**config.mk**
```make
export PLATFORM = asap7
export DESIGN_NAME = rfmt_control_sequencer
export DESIGN_NICKNAME = d
export VERILOG_FILES = /design/src/rtl/rfmt_control_sequencer.sv
export SDC_FILE = /design/constraint.sdc
export NUM_CORES = 1
export LEC_CHECK = 0
export BUFFER_PORTS_ARGS = -buffer_cell BUFx2_ASAP7_75t_R
export CORE_MARGIN = 1
export CORE_UTILIZATION = 52
export CORNER = TC
export DETAILED_ROUTE_END_ITERATION = 16
export GPL_TIMING_DRIVEN = 0
export PLACE_DENSITY_LB_ADDON = 0.12
export SYNTH_ARGS = -nofsm -noshare
export SYNTH_HDL_FRONTEND = slang
export SYNTH_SLANG_ARGS = --single-unit
```
**constraint.sdc**
```tcl
# times in ps, capacitances in fF
create_clock -name clock -period 595 [get_ports clock]
set_input_delay 119 -clock clock [delete_from_list [all_inputs] [get_ports clock]]
set_output_delay 119 -clock clock [all_outputs]
set_load 1 [all_outputs]
```
**src/rtl/rfmt_control_sequencer.sv**
```systemverilog
// Control FSM that sequences one R-format instruction (fetch, memory handshake,
// decode, ALU execute and write-back, including two-result MUL/DIV) on the shared-bus datapath.
module rfmt_control_sequencer #(
    parameter int         NUM_REGS   = 16,
    parameter logic [4:0] MAX_ALU_OP = 5'b01100,
    parameter logic [4:0] MUL_OP     = 5'b01111,
    parameter logic [4:0] DIV_OP     = 5'b10000
) (
    input  logic                clock,
    input  logic                clear,
    input  logic                start,
    input  logic                mem_ready,
    input  logic [31:0]         ir,
    output logic [NUM_REGS-1:0] Rout,
    output logic [NUM_REGS-1:0] Rin,
    output logic                PCout,
    output logic                PCin,
    output logic                MARin,
    output logic                MDRin,
    output logic                MDRout,
    output logic                IRin,
    output logic                Yin,
    output logic                Zlowin,
    output logic                Zhighin,
    output logic                ZLOout,
    output logic                ZHIout,
    output logic                HIin,
    output logic                LOin,
    output logic                IncPC,
    output logic                read,
    output logic [4:0]          operation,
    output logic                busy,
    output logic                done,
    output logic                illegal
);

    typedef enum logic [3:0] {
        S_IDLE, S_T0, S_T1, S_T2, S_DEC, S_T3, S_T4, S_T5, S_T6, S_FIN
    } state_t;

    state_t     state;
    state_t     state_next;

    logic [4:0] opcode_q;
    logic [3:0] ra_q;
    logic [3:0] rb_q;
    logic [3:0] rc_q;
    logic [4:0] op_hold_q;

    logic [4:0] ir_op;
    logic [3:0] ir_ra;
    logic [3:0] ir_rb;
    logic [3:0] ir_rc;
    logic       dec_legal;
    logic       is_muldiv;
    logic       rout_b_en;
    logic       rout_c_en;
    logic       rin_a_en;
    logic       unused_ir;

    assign ir_op     = ir[31:27];
    assign ir_ra     = ir[26:23];
    assign ir_rb     = ir[22:19];
    assign ir_rc     = ir[18:15];
    assign unused_ir = ^ir[14:0];

    // Legality is judged on the live IR in DEC, since the field registers load on that same edge.
    assign dec_legal = ((ir_op <= MAX_ALU_OP) || (ir_op == MUL_OP) || (ir_op == DIV_OP))
                       && ({1'b0, ir_ra} < 5'(NUM_REGS))
                       && ({1'b0, ir_rb} < 5'(NUM_REGS))
                       && ({1'b0, ir_rc} < 5'(NUM_REGS));

    assign is_muldiv = (opcode_q == MUL_OP) || (opcode_q == DIV_OP);
    assign operation = op_hold_q;

    function automatic logic [NUM_REGS-1:0] reg_select(input logic [3:0] idx);
        logic [NUM_REGS-1:0] v;
        v = '0;
        for (int i = 0; i < NUM_REGS; i++) begin
            v[i] = (idx == 4'(i));
        end
        return v;
    endfunction

    always_ff @(posedge clock) begin
        if (clear) begin
            state     <= S_IDLE;
            opcode_q  <= '0;
            ra_q      <= '0;
            rb_q      <= '0;
            rc_q      <= '0;
            op_hold_q <= '0;
        end else begin
            state <= state_next;
            if (state == S_DEC) begin
                opcode_q <= ir_op;
                ra_q     <= ir_ra;
                rb_q     <= ir_rb;
                rc_q     <= ir_rc;
            end
            // Loaded on entry to T4 so the ALU select is stable for the whole execute cycle and after.
            if (state == S_T3) begin
                op_hold_q <= opcode_q;
            end
        end
    end

    always_comb begin
        state_next = state;
        PCout      = 1'b0;
        PCin       = 1'b0;
        MARin      = 1'b0;
        MDRin      = 1'b0;
        MDRout     = 1'b0;
        IRin       = 1'b0;
        Yin        = 1'b0;
        Zlowin     = 1'b0;
        Zhighin    = 1'b0;
        ZLOout     = 1'b0;
        ZHIout     = 1'b0;
        HIin       = 1'b0;
        LOin       = 1'b0;
        IncPC      = 1'b0;
        read       = 1'b0;
        done       = 1'b0;
        illegal    = 1'b0;
        rout_b_en  = 1'b0;
        rout_c_en  = 1'b0;
        rin_a_en   = 1'b0;
        busy       = (state != S_IDLE);

        unique case (state)
            S_IDLE: begin
                if (start) begin
                    state_next = S_T0;
                end
            end
            S_T0: begin
                PCout      = 1'b1;
                MARin      = 1'b1;
                IncPC      = 1'b1;
                Zlowin     = 1'b1;
                state_next = S_T1;
            end
            S_T1: begin
                read  = 1'b1;
                MDRin = 1'b1;
                if (mem_ready) begin
                    ZLOout     = 1'b1;
                    PCin       = 1'b1;
                    state_next = S_T2;
                end
            end
            S_T2: begin
                MDRout     = 1'b1;
                IRin       = 1'b1;
                state_next = S_DEC;
            end
            S_DEC: begin
                if (dec_legal) begin
                    state_next = S_T3;
                end else begin
                    illegal    = 1'b1;
                    state_next = S_IDLE;
                end
            end
            S_T3: begin
                rout_b_en  = 1'b1;
                Yin        = 1'b1;
                state_next = S_T4;
            end
            S_T4: begin
                rout_c_en  = 1'b1;
                Zlowin     = 1'b1;
                Zhighin    = is_muldiv;
                state_next = S_T5;
            end
            S_T5: begin
                ZLOout = 1'b1;
                if (is_muldiv) begin
                    LOin       = 1'b1;
                    state_next = S_T6;
                end else begin
                    rin_a_en   = 1'b1;
                    state_next = S_FIN;
                end
            end
            S_T6: begin
                ZHIout     = 1'b1;
                HIin       = 1'b1;
                state_next = S_FIN;
            end
            S_FIN: begin
                done       = 1'b1;
                state_next = S_IDLE;
            end
            default: begin
                state_next = S_IDLE;
            end
        endcase
    end

    always_comb begin
        Rout = '0;
        Rin  = '0;
        if (rout_b_en) begin
            Rout = reg_select(rb_q);
        end else if (rout_c_en) begin
            Rout = reg_select(rc_q);
        end
        if (rin_a_en) begin
            Rin = reg_select(ra_q);
        end
    end

endmodule

```
==> Word-level counts from Yosys, hierarchy flattened <==
Cells that the tools add are included.
{ "op_classes": {"magnitude_cmp": 1, "n_eq_ne": 60, "mux": 26, "n_reduce_logical": 10} }
{ "op_table": {"columns": ["operator", "count"], "rows": [
  ["4-bit equality test, second input constant", 26],
  ["4-bit by 3-bit equality test with 1-bit output, second input constant", 16],
  ["16-bit 2-to-1 mux", 3],
  ["4-bit case mux with 9 select lines", 1],
  ["4-bit by 2-bit equality test with 1-bit output, second input constant", 8],
  ["1-bit 2-to-1 mux", 18],
  ["4-bit by 1-bit equality test with 1-bit output, second input constant", 4],
  ["4-bit logical NOT", 4],
  ["5-bit by 4-bit equality test with 1-bit output, second input constant", 2],
  ["5-bit equality test, second input constant", 2],
  ["4-bit 2-to-1 mux", 2],
  ["5-bit by 4-bit less-or-equal comparator with 1-bit output, second input constant", 1],
  ["2-bit inequality test, second input constant", 2],
  ["4-bit nonzero test", 1],
  ["1-bit logical OR", 3],
  ["3-bit 2-to-1 mux", 1],
  ["1-bit case mux with 2 select lines", 1],
  ["2-bit AND reduction", 1],
  ["2-bit OR reduction", 1]
]} }
{ "totals": {"regBits": 26, "output_inout_bits": 55} }

==> Logic depth before layout (Yosys ltp) <==
Gate-level depths: netlist (run 1).
{ "logic_depth": {"depth_word": 5, "mapped_depth": 7} }

==> Worst setup path after synthesis (run 1) <==
OpenSTA, ideal clock, no wires.
{ "synth_timing": {"kind": "reg-to-output", "startpoint": "register state[2]", "endpoint": "output port Rout[0]", "arrival_time_ps": 205.5, "t_required_ps": 476.0, "setup_slack_ps": 270.5, "path_stages_with_launch": 6, "n_path_buf": 1, "cell_sequence": "DFFHQNx1 -> BUFx6f -> INVx2 -> AND4x1 -> AND3x1 -> AO33x2"} }
{ "synth_between": {"elab_chain_cells": 4, "elab_cells_between_ends": 6} }
{ "synth_rtl": {"columns": ["element", "line_no", "text"], "rows": [
  ["start, declared", "41", "state_t state;"],
  ["start signal, assigned", "94", "state <= state_next;"],
  ["4-bit by 3-bit equality test with 1-bit output", "132", "unique case (state)"],
  ["1-bit 2-to-1 mux", "132", null],
  ["16-bit 2-to-1 mux", "208", "end else if (rout_c_en) begin"],
  ["16-bit 2-to-1 mux *", "206", "if (rout_b_en) begin"],
  ["end, declared", "14", "output logic [NUM_REGS-1:0] Rout,"]
]} }
Every way passes the cells marked *; elsewhere a longest branch is shown, timed or not.

==> Worst setup path after layout (run 1) <==
{ "layout_timing": {"startpoint": "register state[2]", "endpoint": "output port Rout[12]"} }
The elaborated chain is that of the path after synthesis.

==> results of run 1 <==
cells by family after synthesis:
group	Yosys count
DFF	26
and+or+nand+nor	90
AOI/OAI and AO/OA	47
xor gates and xnor gates	1
buffers and inverters	46
sequential cells by signal, indices dropped and copies added, names as in the netlist:
signal / flops
opcode_q: 5
rb_q: 4
state: 4
operation: 5
rc_q: 4
ra_q: 4
layout make-up:
class,instances,area share
Multi-Input combinational cell,138,0.440
Sequential cell,26,0.232
Timing Repair Buffer,75,0.168
Buffer,20,0.0693
Tap cell,50,0.0447
Inverter,26,0.0371
Clock buffer,3,0.00671
Clock inverter,1,0.00224
critical path, stage by stage, from the launching register on:
cell,delay [ps]
DFFHQNx1_ASAP7_75t_R,69
BUFx6f_ASAP7_75t_R,29
INVx2_ASAP7_75t_R,11
AND4x1_ASAP7_75t_R,51
AND3x1_ASAP7_75t_R,40
AO33x2_ASAP7_75t_R,34
BUFx2_ASAP7_75t_R,19
per-layer routing:
| metal | part of all wire | track usage | vias to the layer above |
|---|---|---|---|
| M7 | 0 | 0 | - |
| M6 | 0 | 0 | 0 |
| M5 | 0.065 | 0.0423 | 0 |
| M4 | 0.14 | 0.0399 | 41 |
| M3 | 0.42 | 0.154 | 173 |
| M2 | 0.37 | 0.185 | 1122 |
| M1 | - | - | 902 |
power groups by stage:
| stage | clock [W] | combinational, W | sequential (W) |
|---|---|---|---|
| after CTS | 0.0000227 | 0.0000758 | 0.0000641 |
| after global placement | 0 | 0.0000752 | 0.0000667 |
| after floorplan | 0 | 0.0000575 | 0.0000662 |
| after detailed placement | 0 | 0.0000755 | 0.0000666 |
| after global routing | 0.0000239 | 0.0000791 | 0.0000645 |
| final | 0.0000224 | 0.0000754 | 0.0000641 |
cells in the final DEF (no fill, tap or decap), drive strengths merged:
cell type / n
BUF: 98
NAND2: 27
INV: 27
DFFHQN: 26
OA211: 23
AND2: 22
AND3: 18
AO32: 12
AND4: 7
NOR2: 5
AND5: 5
AO33: 4
OA21: 4
OR3: 4
AO21: 2
OR5: 1
OR2: 1
XOR2: 1
AOI21: 1
OA31: 1
through the flow:
step | total power, W | hold slack (ps)
detailed placement | 0.000142 | 74.3
CTS | 0.000163 | 72.7
finish | 0.000162 | 72.5
floorplan | 0.000124 | 72.7
global route | 0.000167 | 75.4
global placement | 0.000142 | 74.2
path summary, 6_finish.rpt:
| path | depth (start not counted) | endpoint | startpoint |
|---|---|---|---|
| setup / recovery | 6 | Rout[12] | state[2] |
| hold / removal | 2 | state[1] | state[3] |
| setup reg to reg | 7 | ra_q[3] | state[1] |
| hold reg to reg | 2 | state[1] | state[3] |
==> summary.txt, run 1 <==
RUN STATUS
----------------------------------------------------------------------------
Outcome                                                            completed

LOGIC SYNTHESIS
----------------------------------------------------------------------------
Compound-cell area share of the yosys netlist                          0.227
Post-synthesis sequential area ratio                                   0.299
Number of library cell types mapped by synthesis                          30
Adder-cell share of the synthesized area                                   0
Post-synthesis share of cell area spent on xor and xnor gates        0.00631
Share of the synthesized area in the top cell type                     0.299
Post-synthesis cell count                                                210
Synthesized cell area                                               25.4 µm²
Leading post-synthesis cells by cell area                       DFFHQNx1_ASAP7_75t_R 30%, OA211x2_ASAP7_75t_R 11%, NAND2x1_ASAP7_75t_R 9.0%, AND2x2_ASAP7_75t_R 7.6%, AO32x2_ASAP7_75t_R 6.2%
Leading area contributor after synthesis                        DFFHQNx1_ASAP7_75t_R
Number of synthesized register bits                                       26
Area share of and/or/nand/nor cells after synthesis                    0.332
Combinational family with the most area after synthesis         simple AND/OR/NAND/NOR gates
Warning count from the yosys run                                           1
Average size of a mapped cell                                      0.121 µm²
Top flip-flop cell by instance count after synthesis            DFFHQNx1_ASAP7_75t_R
Async S/R FF share, synth                                                  0
Syn_nets                                                                 246
Commonest cells in the synthesized netlist                      26 x DFFHQNx1_ASAP7_75t_R, 26 x NAND2x1_ASAP7_75t_R, 23 x INVx1_ASAP7_75t_R, 23 x OA211x2_ASAP7_75t_R, 22 x AND2x2_ASAP7_75t_R

DRT
----------------------------------------------------------------------------
Detailed-router iteration count before antenna repair                      4
Routed length on M3                                                   242 µm
Mean routed wirelength per cell                                      1.68 µm
DRC violation count after routing                                          0
Total vias in the final route                                           2238
Wire length on M4                                                      79 µm
Number of vias per cell                                                 6.60
Starting DRT DRC Count                                                    36
Total Wirelength                                                      571 µm
Number of nets still failing antenna checks after routing                  0
Wl on M2                                                              212 µm

CLOCK TREE
----------------------------------------------------------------------------
Buffer cell driving the clock tree root                         BUFx2_ASAP7_75t_R
Buffer count from post-CTS setup fixing                                    0
Max Buffers Root-to-Sink                                                   2
Insertion delay to the later sink of the worst-skew pair               52 ps
Clock tree from TritonCTS                                              built
Clock sinks                                                               26
Clock buffers created by TritonCTS                                         3
CTS hold repair buffers                                                    0
Htree depth                                                                1
Clock-pin transition on the worst setup and hold timing paths          45 ps
Post-CTS Resized                                                           0

SETUP PATH
----------------------------------------------------------------------------
Slack of the worst reg-to-reg path                                    363 ps
Startpoint Class                                                        flop
Crit end category                                                 output pin
Data required time of the worst path                                  476 ps
Data arrival time of the critical path                                306 ps
CP max FO                                                                 10
Category of the most critical setup path                        flop to output pin

FINAL LAYOUT
----------------------------------------------------------------------------
Fillers                                                                  286
Final Instance Area                                                 32.6 µm²
Post-Route Utilization                                                 0.699
Area growth from synthesis to final layout                             28.4%
Share of layout cells above drive strength 1                           0.619
Nets@finish                                                              326
Final cell count without fillers                                         339
Area taken by multi-input logic gates                               14.3 µm²
Number of diodes                                                           0
Seq. cell area                                                      7.58 µm²

PLACE
----------------------------------------------------------------------------
Dpl hpwl                                                              449 µm
Placed instance area                                                32.3 µm²
Port bufs                                                                 75
Placer congestion estimate                                             0.572
DP Worst Slack                                                        231 ps
Placed cells                                                             335

DIE
----------------------------------------------------------------------------
Placement Rows                                                            25
Initial Util                                                           0.544
Top Ports                                                                 91
Height of the die                                                    8.99 µm
CORE AREA                                                           46.7 µm²
Horizontal extent of the die                                         8.99 µm
Die area                                                            80.8 µm²

TIMING
----------------------------------------------------------------------------
Setup TNS                                                               0 ps
Post-Route Skew                                                      5.00 ps
Final Cycle Share                                                      0.715
Final-report max-slew violation count                                      0
Final count of negative-setup-slack endpoints                              0
Setup repair after global routing missed its margin                    false
Peak Freq                                                           2350 MHz
Relative slew slack                                                    0.798
Worst Tran Pin Value                                                 64.6 ps
Number of hold-slack violations in the final timing report                 0
Setup slack after layout                                              170 ps
Clock period minus worst slack                                        425 ps

GRT
----------------------------------------------------------------------------
Total routing usage reported by global routing                        0.0858
Wire length of the first global-routing pass                          889 µm
Vias in the first global route                                          2057
Leftover overflow at the end of global routing                             0
Largest net degree at the start of global routing                         16

POWER
----------------------------------------------------------------------------
Psw                                                              0.0000544 W
Worst-case vdd ir drop                                               1270 µV
Pint                                                              0.000107 W
Sequential cell fraction of total power                                0.396
Clk network pwr share                                                  0.138
Leakage power                                                        37.5 nW
Net switching fraction of the power                                    0.336
Cell Pwr Density                                                 4960 nW/µm²
Part of the power in combinational logic                               0.466

FLOW RUN
----------------------------------------------------------------------------
Max-cap violations                                                         0

MIN PATH
----------------------------------------------------------------------------
Min-Delay Path Class                                            flop to flop

No activity file was read; power rests on OpenSTA's default activity.
==> run 2: changes to the inputs <==
--- a/config.mk
+++ b/config.mk
@@ -5,9 +5,10 @@
 export SDC_FILE = /design/constraint.sdc
 export NUM_CORES = 1
 export LEC_CHECK = 0
+export ABC_AREA = 1
 export BUFFER_PORTS_ARGS = -buffer_cell BUFx2_ASAP7_75t_R
 export CORE_MARGIN = 1
-export CORE_UTILIZATION = 52
+export CORE_UTILIZATION = 45
 export CORNER = TC
 export DETAILED_ROUTE_END_ITERATION = 16
 export GPL_TIMING_DRIVEN = 0
==> constraint.sdc (replaced) <==
# times in ps, capacitances in fF
create_clock -name clock -period 390 [get_ports clock]
set_input_delay 78 -clock clock [delete_from_list [all_inputs] [get_ports clock]]
set_output_delay 78 -clock clock [all_outputs]
set_load 1 [all_outputs]
==> run 2 against run 1 <==
  * Area after synthesis up 11%
  * Die area up 22%
  * Count of clock-buffer cells in the layout unchanged
  * Combinational power up 25%
  * Global-route usage down 1.3 points
  * Via count up 3.8%
  * Largest cell class unchanged
==> summary.txt, run 2 <==
RUN STATUS
---------------------------------------------------------------------------------
Outcome                                                                 completed

DRT
---------------------------------------------------------------------------------
Number of nets still failing antenna checks after routing                       0   unchanged
Total Wirelength                                                           598 µm   +4.7%
Detailed-router iteration count before antenna repair                           4   unchanged
Number of vias per cell                                                      6.07   -8.1%
DRC violation count after routing                                               0   unchanged
Total vias in the final route                                                2323   +3.8%
Mean routed wirelength per cell                                           1.56 µm   -7.3%
Starting DRT DRC Count                                                         20   -44%

LOGIC SYNTHESIS
---------------------------------------------------------------------------------
Number of library cell types mapped by synthesis                               26   -13%
Top flip-flop cell by instance count after synthesis                 DFFHQNx1_ASAP7_75t_R
Warning count from the yosys run                                                1   unchanged
Leading post-synthesis cells by cell area                            DFFHQNx1_ASAP7_75t_R 27%, NOR3x1_ASAP7_75t_R 11%, OA21x2_ASAP7_75t_R 8.7%, NAND2x1_ASAP7_75t_R 8.4%, AO21x1_ASAP7_75t_R 7.4%
Syn_nets                                                                      272   +11%
Leading area contributor after synthesis                             DFFHQNx1_ASAP7_75t_R
Most repeated cell in the gate-level netlist after synthesis         NAND2x1_ASAP7_75t_R
Commonest cells in the synthesized netlist                           27 x NAND2x1_ASAP7_75t_R, 26 x DFFHQNx1_ASAP7_75t_R, 24 x AO21x1_ASAP7_75t_R, 24 x INVx1_ASAP7_75t_R, 24 x OA21x2_ASAP7_75t_R
Share of the synthesized area in the top cell type                          0.269   -0.0299
Synthesized cell area                                                    28.2 µm²   +11%
Post-synthesis sequential area ratio                                        0.269   -0.0299
Number of synthesized register bits                                            26   unchanged
Average size of a mapped cell                                           0.120 µm²   -1.1%
Post-synthesis cell count                                                     236   +12%
Async S/R FF share, synth                                                       0   unchanged

TIMING
---------------------------------------------------------------------------------
Relative slew slack                                                         0.779   -0.0194
Peak Freq                                                                2660 MHz
Setup slack after layout                                                  14.6 ps   -155 ps
Number of hold-slack violations in the final timing report                      0   unchanged
Post-Route Skew                                                           5.87 ps   +0.869 ps
Final-report max-slew violation count                                           0   unchanged
Final Cycle Share                                                           0.962
Clock period minus worst slack                                             375 ps
Final count of negative-setup-slack endpoints                                   0   unchanged
Setup repair after global routing missed its margin                         false
Setup TNS                                                                    0 ps   unchanged
Worst Tran Pin Value                                                      70.8 ps   +6.19 ps

SETUP PATH
---------------------------------------------------------------------------------
Number of gates on the worst path with buffers counted                          7   +1
Number of cells traversed by the worst register-to-register path                6   -1
Data required time of the worst path                                       312 ps   -164 ps
Category of the most critical setup path                             flop to output pin
Slowest Stage Delay on Critical Path                                        75 ps   +6 ps
Crit end category                                                      output pin
Cell chain of the critical path                                      INVx1 -> NOR2x2 -> AND2x2 -> BUFx6f -> AND3x1 -> AO21x1 -> BUFx2
Largest delay contributor family on the critical path                simple AND/OR/NAND/NOR gates
Crit path max-delay cell type                                        DFFHQNx1_ASAP7_75t_R
Startpoint Class                                                             flop
Number of buffer and inverter instances along the worst setup path              3   unchanged
CP max FO                                                                      10   unchanged
Data arrival time of the critical path                                     297 ps   -9 ps

DIE
---------------------------------------------------------------------------------
CORE AREA                                                                61.7 µm²   +32%
Die area                                                                 98.4 µm²   +22%
Horizontal extent of the die                                              9.92 µm   +10%
Height of the die                                                         9.92 µm   +10%
Top Ports                                                                      91   unchanged
Initial Util                                                                0.457   -0.0871
Placement Rows                                                                 29   +16%

POWER
---------------------------------------------------------------------------------
Part of the power in combinational logic                                    0.412   -0.054
Cell Pwr Density                                                      6230 nW/µm²   +25%
Sequential cell fraction of total power                                     0.441   +0.045
Psw                                                                   0.0000843 W   +55%
Leakage power                                                             39.2 nW   +4.4%
Net switching fraction of the power                                         0.369   +0.0330
Pint                                                                   0.000144 W   +34%
Worst-case vdd ir drop                                                    2450 µV   +94%
Power consumption                                                      0.000228 W   +41%
Clk network pwr share                                                       0.148   +0.010

FINAL LAYOUT
---------------------------------------------------------------------------------
Top library cells by usage in the layout, fill and taps aside        83 x BUFx2_ASAP7_75t_R, 27 x NAND2x1_ASAP7_75t_R, 25 x DFFHQNx1_ASAP7_75t_R
Final Instance Area                                                      36.6 µm²   +12%
Nets@finish                                                                   362   +11%
Area growth from synthesis to final layout                                  29.8%
Number of diodes                                                                0   unchanged
Leading cell type in the layout, fill and taps excluded              BUFx2_ASAP7_75t_R
Share of layout cells above drive strength 1                                0.480   -0.139
Post-Route Utilization                                                      0.594   -0.106

CLOCK TREE
---------------------------------------------------------------------------------
Clock tree from TritonCTS                                                   built
Max Buffers Root-to-Sink                                                        2   unchanged
Insertion delay to the later sink of the worst-skew pair                    52 ps   about the same
Buffer cell driving the clock tree root                              BUFx2_ASAP7_75t_R
Clock buffers created by TritonCTS                                              3   unchanged
CTS hold repair buffers                                                         0   unchanged
Clock sinks                                                                    26   unchanged
Clock-pin transition on the worst setup and hold timing paths               47 ps   +2 ps
Htree depth                                                                     1   unchanged

PLACE
---------------------------------------------------------------------------------
Placed instance area                                                     35.3 µm²   +9.2%
DP Worst Slack                                                            61.0 ps   -170 ps
Dpl hpwl                                                                   492 µm   +9.5%
Port bufs                                                                      74   -1.3%
Placer congestion estimate                                                  0.559   -2.3%

GRT
---------------------------------------------------------------------------------
Leftover overflow at the end of global routing                                  0   unchanged
Vias in the first global route                                               2198   +6.9%
Wire length of the first global-routing pass                               937 µm   +5.4%
Largest net degree at the start of global routing                              16   unchanged
Total routing usage reported by global routing                             0.0723   -0.0135

MIN PATH
---------------------------------------------------------------------------------
Hold Crit Depth                                                                 2   unchanged
Min-Delay Path Class                                                 input port to flop

FLOW RUN
---------------------------------------------------------------------------------
Max-cap violations                                                              0   unchanged

run 2: cell count changes after synthesis, sizes merged, moves of 3 or more:
cell	change
OA211	-17
AO21	+22
AO32	-12
NOR2	+12
AND5	-5
OA21	+20
OR3	-3
BUF	-7
AND2	-10
AND3	+5
AO33	-4
NOR3	+20
AND4	-6
AOI21	+8
run 2: kinds of logic after synthesis:
logic type      after synthesis  synth area share
compound gates               64             0.227
simple gates                106             0.404
buf+inv                      40             0.100
flops                        26             0.269
run 2: worst paths after layout:
| check | from | endpoint | slack [ps] |
|---|---|---|---|
| worst max-delay path | state[0] | Rout[14] | 15 |
| worst min-delay path | clear | state[2] | 34 |
| worst max register to register | state[1] | ra_q[3] | 143 |
| worst min register to register | operation[2] | operation[2] | 64 |
run 2: worst register-to-register path, stage delays in order, from the launching register on:
cell	delay [ps]
DFFHQNx1_ASAP7_75t_R	79
NAND2x1_ASAP7_75t_R	31
INVx2_ASAP7_75t_R	20
NAND2x2_ASAP7_75t_R	27
BUFx6f_ASAP7_75t_R	32
OA21x2_ASAP7_75t_R	25
OA21x2_ASAP7_75t_R	21
run 2: final cells by class:
class | instances | area, µm²
Fill cell | 387 | 25.1
Multi-Input combinational cell | 170 | 17.8
Sequential cell | 26 | 7.60
Timing Repair Buffer | 85 | 6.42
Tap cell | 58 | 1.69
Buffer | 13 | 1.57
Inverter | 27 | 1.25
Clock buffer | 3 | 0.219
Clock inverter | 1 | 0.0729
run 2: metal layers:
layer / GRT usage / wire length, µm
M7: 0 / 0
M6: 0 / 0
M4: 0.0223 / 43
M5: 0.0332 / 41
M2: 0.153 / 224
M3: 0.144 / 288
run 2: through the flow:
stage / cells / hold WS [ps]
2_1_floorplan: 236 / 59.3
3_3_place_gp: 368 / 63.5
3_5_place_dp: 368 / 62.9
4_1_cts: 373 / 33.2
5_1_grt: 383 / 33.1
6_report: 383 / 34.2
run 2: power groups by stage:
stage	logic [W]	clock network, W	registers [W]
5_1_grt	0.0000987	0.0000360	0.000101
4_1_cts	0.0000905	0.0000344	0.000101
2_1_floorplan	0.0000688	0	0.000104
3_3_place_gp	0.0000900	0	0.000105
3_5_place_dp	0.0000901	0	0.000105
6_report	0.0000939	0.0000337	0.000101
run 2: repair_timing:
item	4_1_cts	5_1_grt
pin swaps	0	1
setup endpoints to repair	10	10
gates resized for setup	1	0
setup buffers	1	10
==> run 3: changes to the inputs <==
--- a/config.mk
+++ b/config.mk
@@ -6,7 +6,7 @@
 export NUM_CORES = 1
 export LEC_CHECK = 0
 export ABC_AREA = 1
-export BUFFER_PORTS_ARGS = -buffer_cell BUFx2_ASAP7_75t_R
+export BUFFER_PORTS_ARGS = -buffer_cell BUFx3_ASAP7_75t_R
 export CORE_MARGIN = 1
 export CORE_UTILIZATION = 45
 export CORNER = TC
==> run 3 against run 2 <==
  * First-iteration DRC count rose to 2.7 times the previous value
  * Count of clock-buffer cells in the layout is the same
  * Sequential share of layout area is 0.40 points lower
  * Non-clock buffer count shrank 4
  * Setup slack worse by 0.14 ps
==> summary.txt, run 3 (synthesis results as in run 2) <==
RUN STATUS
-------------------------------------------------------------------------------
Outcome                                                               completed

POWER
-------------------------------------------------------------------------------
Cell Pwr Density                                                    6210 nW/µm²   -0.28%
Sequential cell fraction of total power                                   0.435   -0.006
Pint                                                                 0.000147 W   +2.6%
Clk network pwr share                                                     0.146   -0.002
Power consumption                                                    0.000232 W   +1.7%
Psw                                                                 0.0000845 W   +0.26%
Part of the power in combinational logic                                  0.419   +0.007
Net switching fraction of the power                                       0.364   -0.00527
Leakage power                                                           42.5 nW   +8.6%
Worst-case vdd ir drop                                                  1760 µV   -28%

DIE
-------------------------------------------------------------------------------
Initial Util                                                              0.457   unchanged
CORE AREA                                                              61.7 µm²   unchanged
Top Ports                                                                    91   unchanged
Horizontal extent of the die                                            9.92 µm   unchanged
Die area                                                               98.4 µm²   unchanged
Placement Rows                                                               29   unchanged
Height of the die                                                       9.92 µm   unchanged

FINAL LAYOUT
-------------------------------------------------------------------------------
Area growth from synthesis to final layout                                32.4%
Post-Route Utilization                                                    0.605   +0.0118
Final cell count without fillers                                            379   -1.0%
Number of diodes                                                              0   unchanged
Share of layout cells above drive strength 1                              0.474   -0.00648
Nets@finish                                                                 358   -1.1%
Top library cells by usage in the layout, fill and taps aside      82 x BUFx3_ASAP7_75t_R, 27 x NAND2x1_ASAP7_75t_R, 25 x DFFHQNx1_ASAP7_75t_R
Leading cell type in the layout, fill and taps excluded            BUFx3_ASAP7_75t_R

CLOCK TREE
-------------------------------------------------------------------------------
Htree depth                                                                   1   unchanged
Clock buffers created by TritonCTS                                            3   unchanged
Clock tree from TritonCTS                                                 built
Insertion delay to the later sink of the worst-skew pair                  54 ps   +2 ps
Clock sinks                                                                  26   unchanged
Max Buffers Root-to-Sink                                                      2   unchanged
Clock-pin transition on the worst setup and hold timing paths             49 ps   +2 ps
Buffer cell driving the clock tree root                            BUFx2_ASAP7_75t_R
CTS hold repair buffers                                                       0   unchanged

DRT
-------------------------------------------------------------------------------
Total Wirelength                                                         601 µm   +0.50%
Total vias in the final route                                              2322   -0.043%
Detailed-router iteration count before antenna repair                         4   unchanged
Number of nets still failing antenna checks after routing                     0   unchanged
Mean routed wirelength per cell                                         1.59 µm   +1.6%
DRC violation count after routing                                             0   unchanged
Starting DRT DRC Count                                                       54   +170%
Number of vias per cell                                                    6.13   +1.0%

SETUP PATH
-------------------------------------------------------------------------------
Cell chain of the critical path                                    INVx1 -> NOR2x2 -> AND2x2 -> BUFx6f -> AND3x1 -> AO21x1 -> BUFx3
Crit path max-delay cell type                                      DFFHQNx1_ASAP7_75t_R
RR Startpoint                                                          state[1]
Crit end category                                                    output pin
Category of the most critical setup path                           flop to output pin
Slack of the worst reg-to-reg path                                       143 ps   about the same
Startpoint Class                                                           flop
CP max FO                                                                    10   unchanged
Data required time of the worst path                                     312 ps   about the same
Slowest Stage Delay on Critical Path                                      75 ps   about the same
Number of cells traversed by the worst register-to-register path              6   unchanged
Data arrival time of the critical path                                   298 ps   about the same
R2R Path End                                                            rb_q[1]

FLOW RUN
-------------------------------------------------------------------------------
Max-cap violations                                                            0   unchanged

PLACE
-------------------------------------------------------------------------------
Placed cells                                                                368   unchanged
Dpl hpwl                                                                 493 µm   +0.33%
Placer congestion estimate                                                0.558   -0.18%
Port bufs                                                                    74   unchanged

GRT
-------------------------------------------------------------------------------
Largest net degree at the start of global routing                            16   unchanged
Vias in the first global route                                             2244   +2.1%
Leftover overflow at the end of global routing                                0   unchanged
Wire length of the first global-routing pass                             965 µm   +3.0%
Total routing usage reported by global routing                           0.0745   +0.00221

MIN PATH
-------------------------------------------------------------------------------
Worst Hold Launch                                                         clear
Min-Delay Path Class                                               input port to flop
Hold Crit Depth                                                               2   unchanged
End of the worst hold path                                             state[2]

TIMING
-------------------------------------------------------------------------------
Relative slew slack                                                       0.781   +0.00168
Number of hold-slack violations in the final timing report                    0   unchanged
Worst Tran Pin Value                                                    70.2 ps   -0.538 ps
Final count of negative-setup-slack endpoints                                 0   unchanged
Peak Freq                                                              2660 MHz   about the same
Final-report max-slew violation count                                         0   unchanged
Setup TNS                                                                  0 ps   unchanged
Final Cycle Share                                                         0.963   about the same
Setup repair after global routing missed its margin                       false
Post-Route Skew                                                         7.46 ps   +1.59 ps
Clock period minus worst slack                                           376 ps   +0.144 ps

-- run 3: changes by cell type in the layout (fill, tap and decap cells not counted) --
cell	change
BUFx2_ASAP7_75t_R	-74
BUFx3_ASAP7_75t_R	+70
-- run 3: how the worst max path moves through the flow --
stage                 from  endpoint  slack (ps)  cells after the start
5_1_grt           state[0]  Rout[14]           6                      7
4_1_cts        opcode_q[3]    Rin[8]           2                      8
2_1_floorplan     state[3]   Rin[10]          99                      6
6_report          state[0]  Rout[14]          14                      7
3_3_place_gp      state[3]    Rin[5]          65                      7
3_5_place_dp      state[3]    Rin[8]          62                      7
-- run 3: worst max-delay path: cells and delay by family (launching register included) --
kind / cells / cell delay (ps)
buffers and inverters: 3 / 64
AOI/OAI and AO/OA: 1 / 17
DFF: 1 / 75
and+or+nand+nor: 3 / 84
-- run 3: repair_timing --
item                       in CTS  in global routing
pin swaps                       0                  2
setup endpoints to repair      10                 10
gates resized for setup         1                  0
setup buffers                   1                  6
-- run 3: layout make-up --
cell class	count	area (µm²)
fillers	360	24.4
multi-input cells	170	17.8
flip-flops and latches	26	7.60
repair buffers	81	7.14
well taps	58	1.69
plain buffers	13	1.57
inverters	27	1.25
clock buffers	3	0.219
clock inverters	1	0.0729
-- run 3: per-stage QoR --
stage	area (µm²)	worst slack, ps	hold WS, ps
finish	37.4	14.5	33.7
global route	37.4	5.59	32.4
CTS	36.8	1.63	33.4
detailed placement	36.4	62.2	64.1
global placement	36.4	64.5	63.4
floorplan	28.2	99.0	59.3
-- run 3: routing by layer --
| layer | wire length [µm] | vias up | share of wire | global-route usage |
|---|---|---|---|---|
| M1 | - | 955 | - | - |
| M2 | 227 | 1191 | 0.38 | 0.153 |
| M3 | 293 | 123 | 0.49 | 0.155 |
| M4 | 43 | 53 | 0.072 | 0.0227 |
| M5 | 37 | 0 | 0.062 | 0.0311 |
| M6 | 0 | 0 | 0 | 0 |
| M7 | 0 | - | 0 | 0 |
-- run 3: power groups by stage --
stage          combinational, W  clock [W]  sequential [W]
3_3_place_gp          0.0000953          0        0.000105
6_report              0.0000971  0.0000340        0.000101
2_1_floorplan         0.0000688          0        0.000104
5_1_grt                0.000102  0.0000371        0.000102
3_5_place_dp          0.0000955          0        0.000105
4_1_cts               0.0000958  0.0000343        0.000101
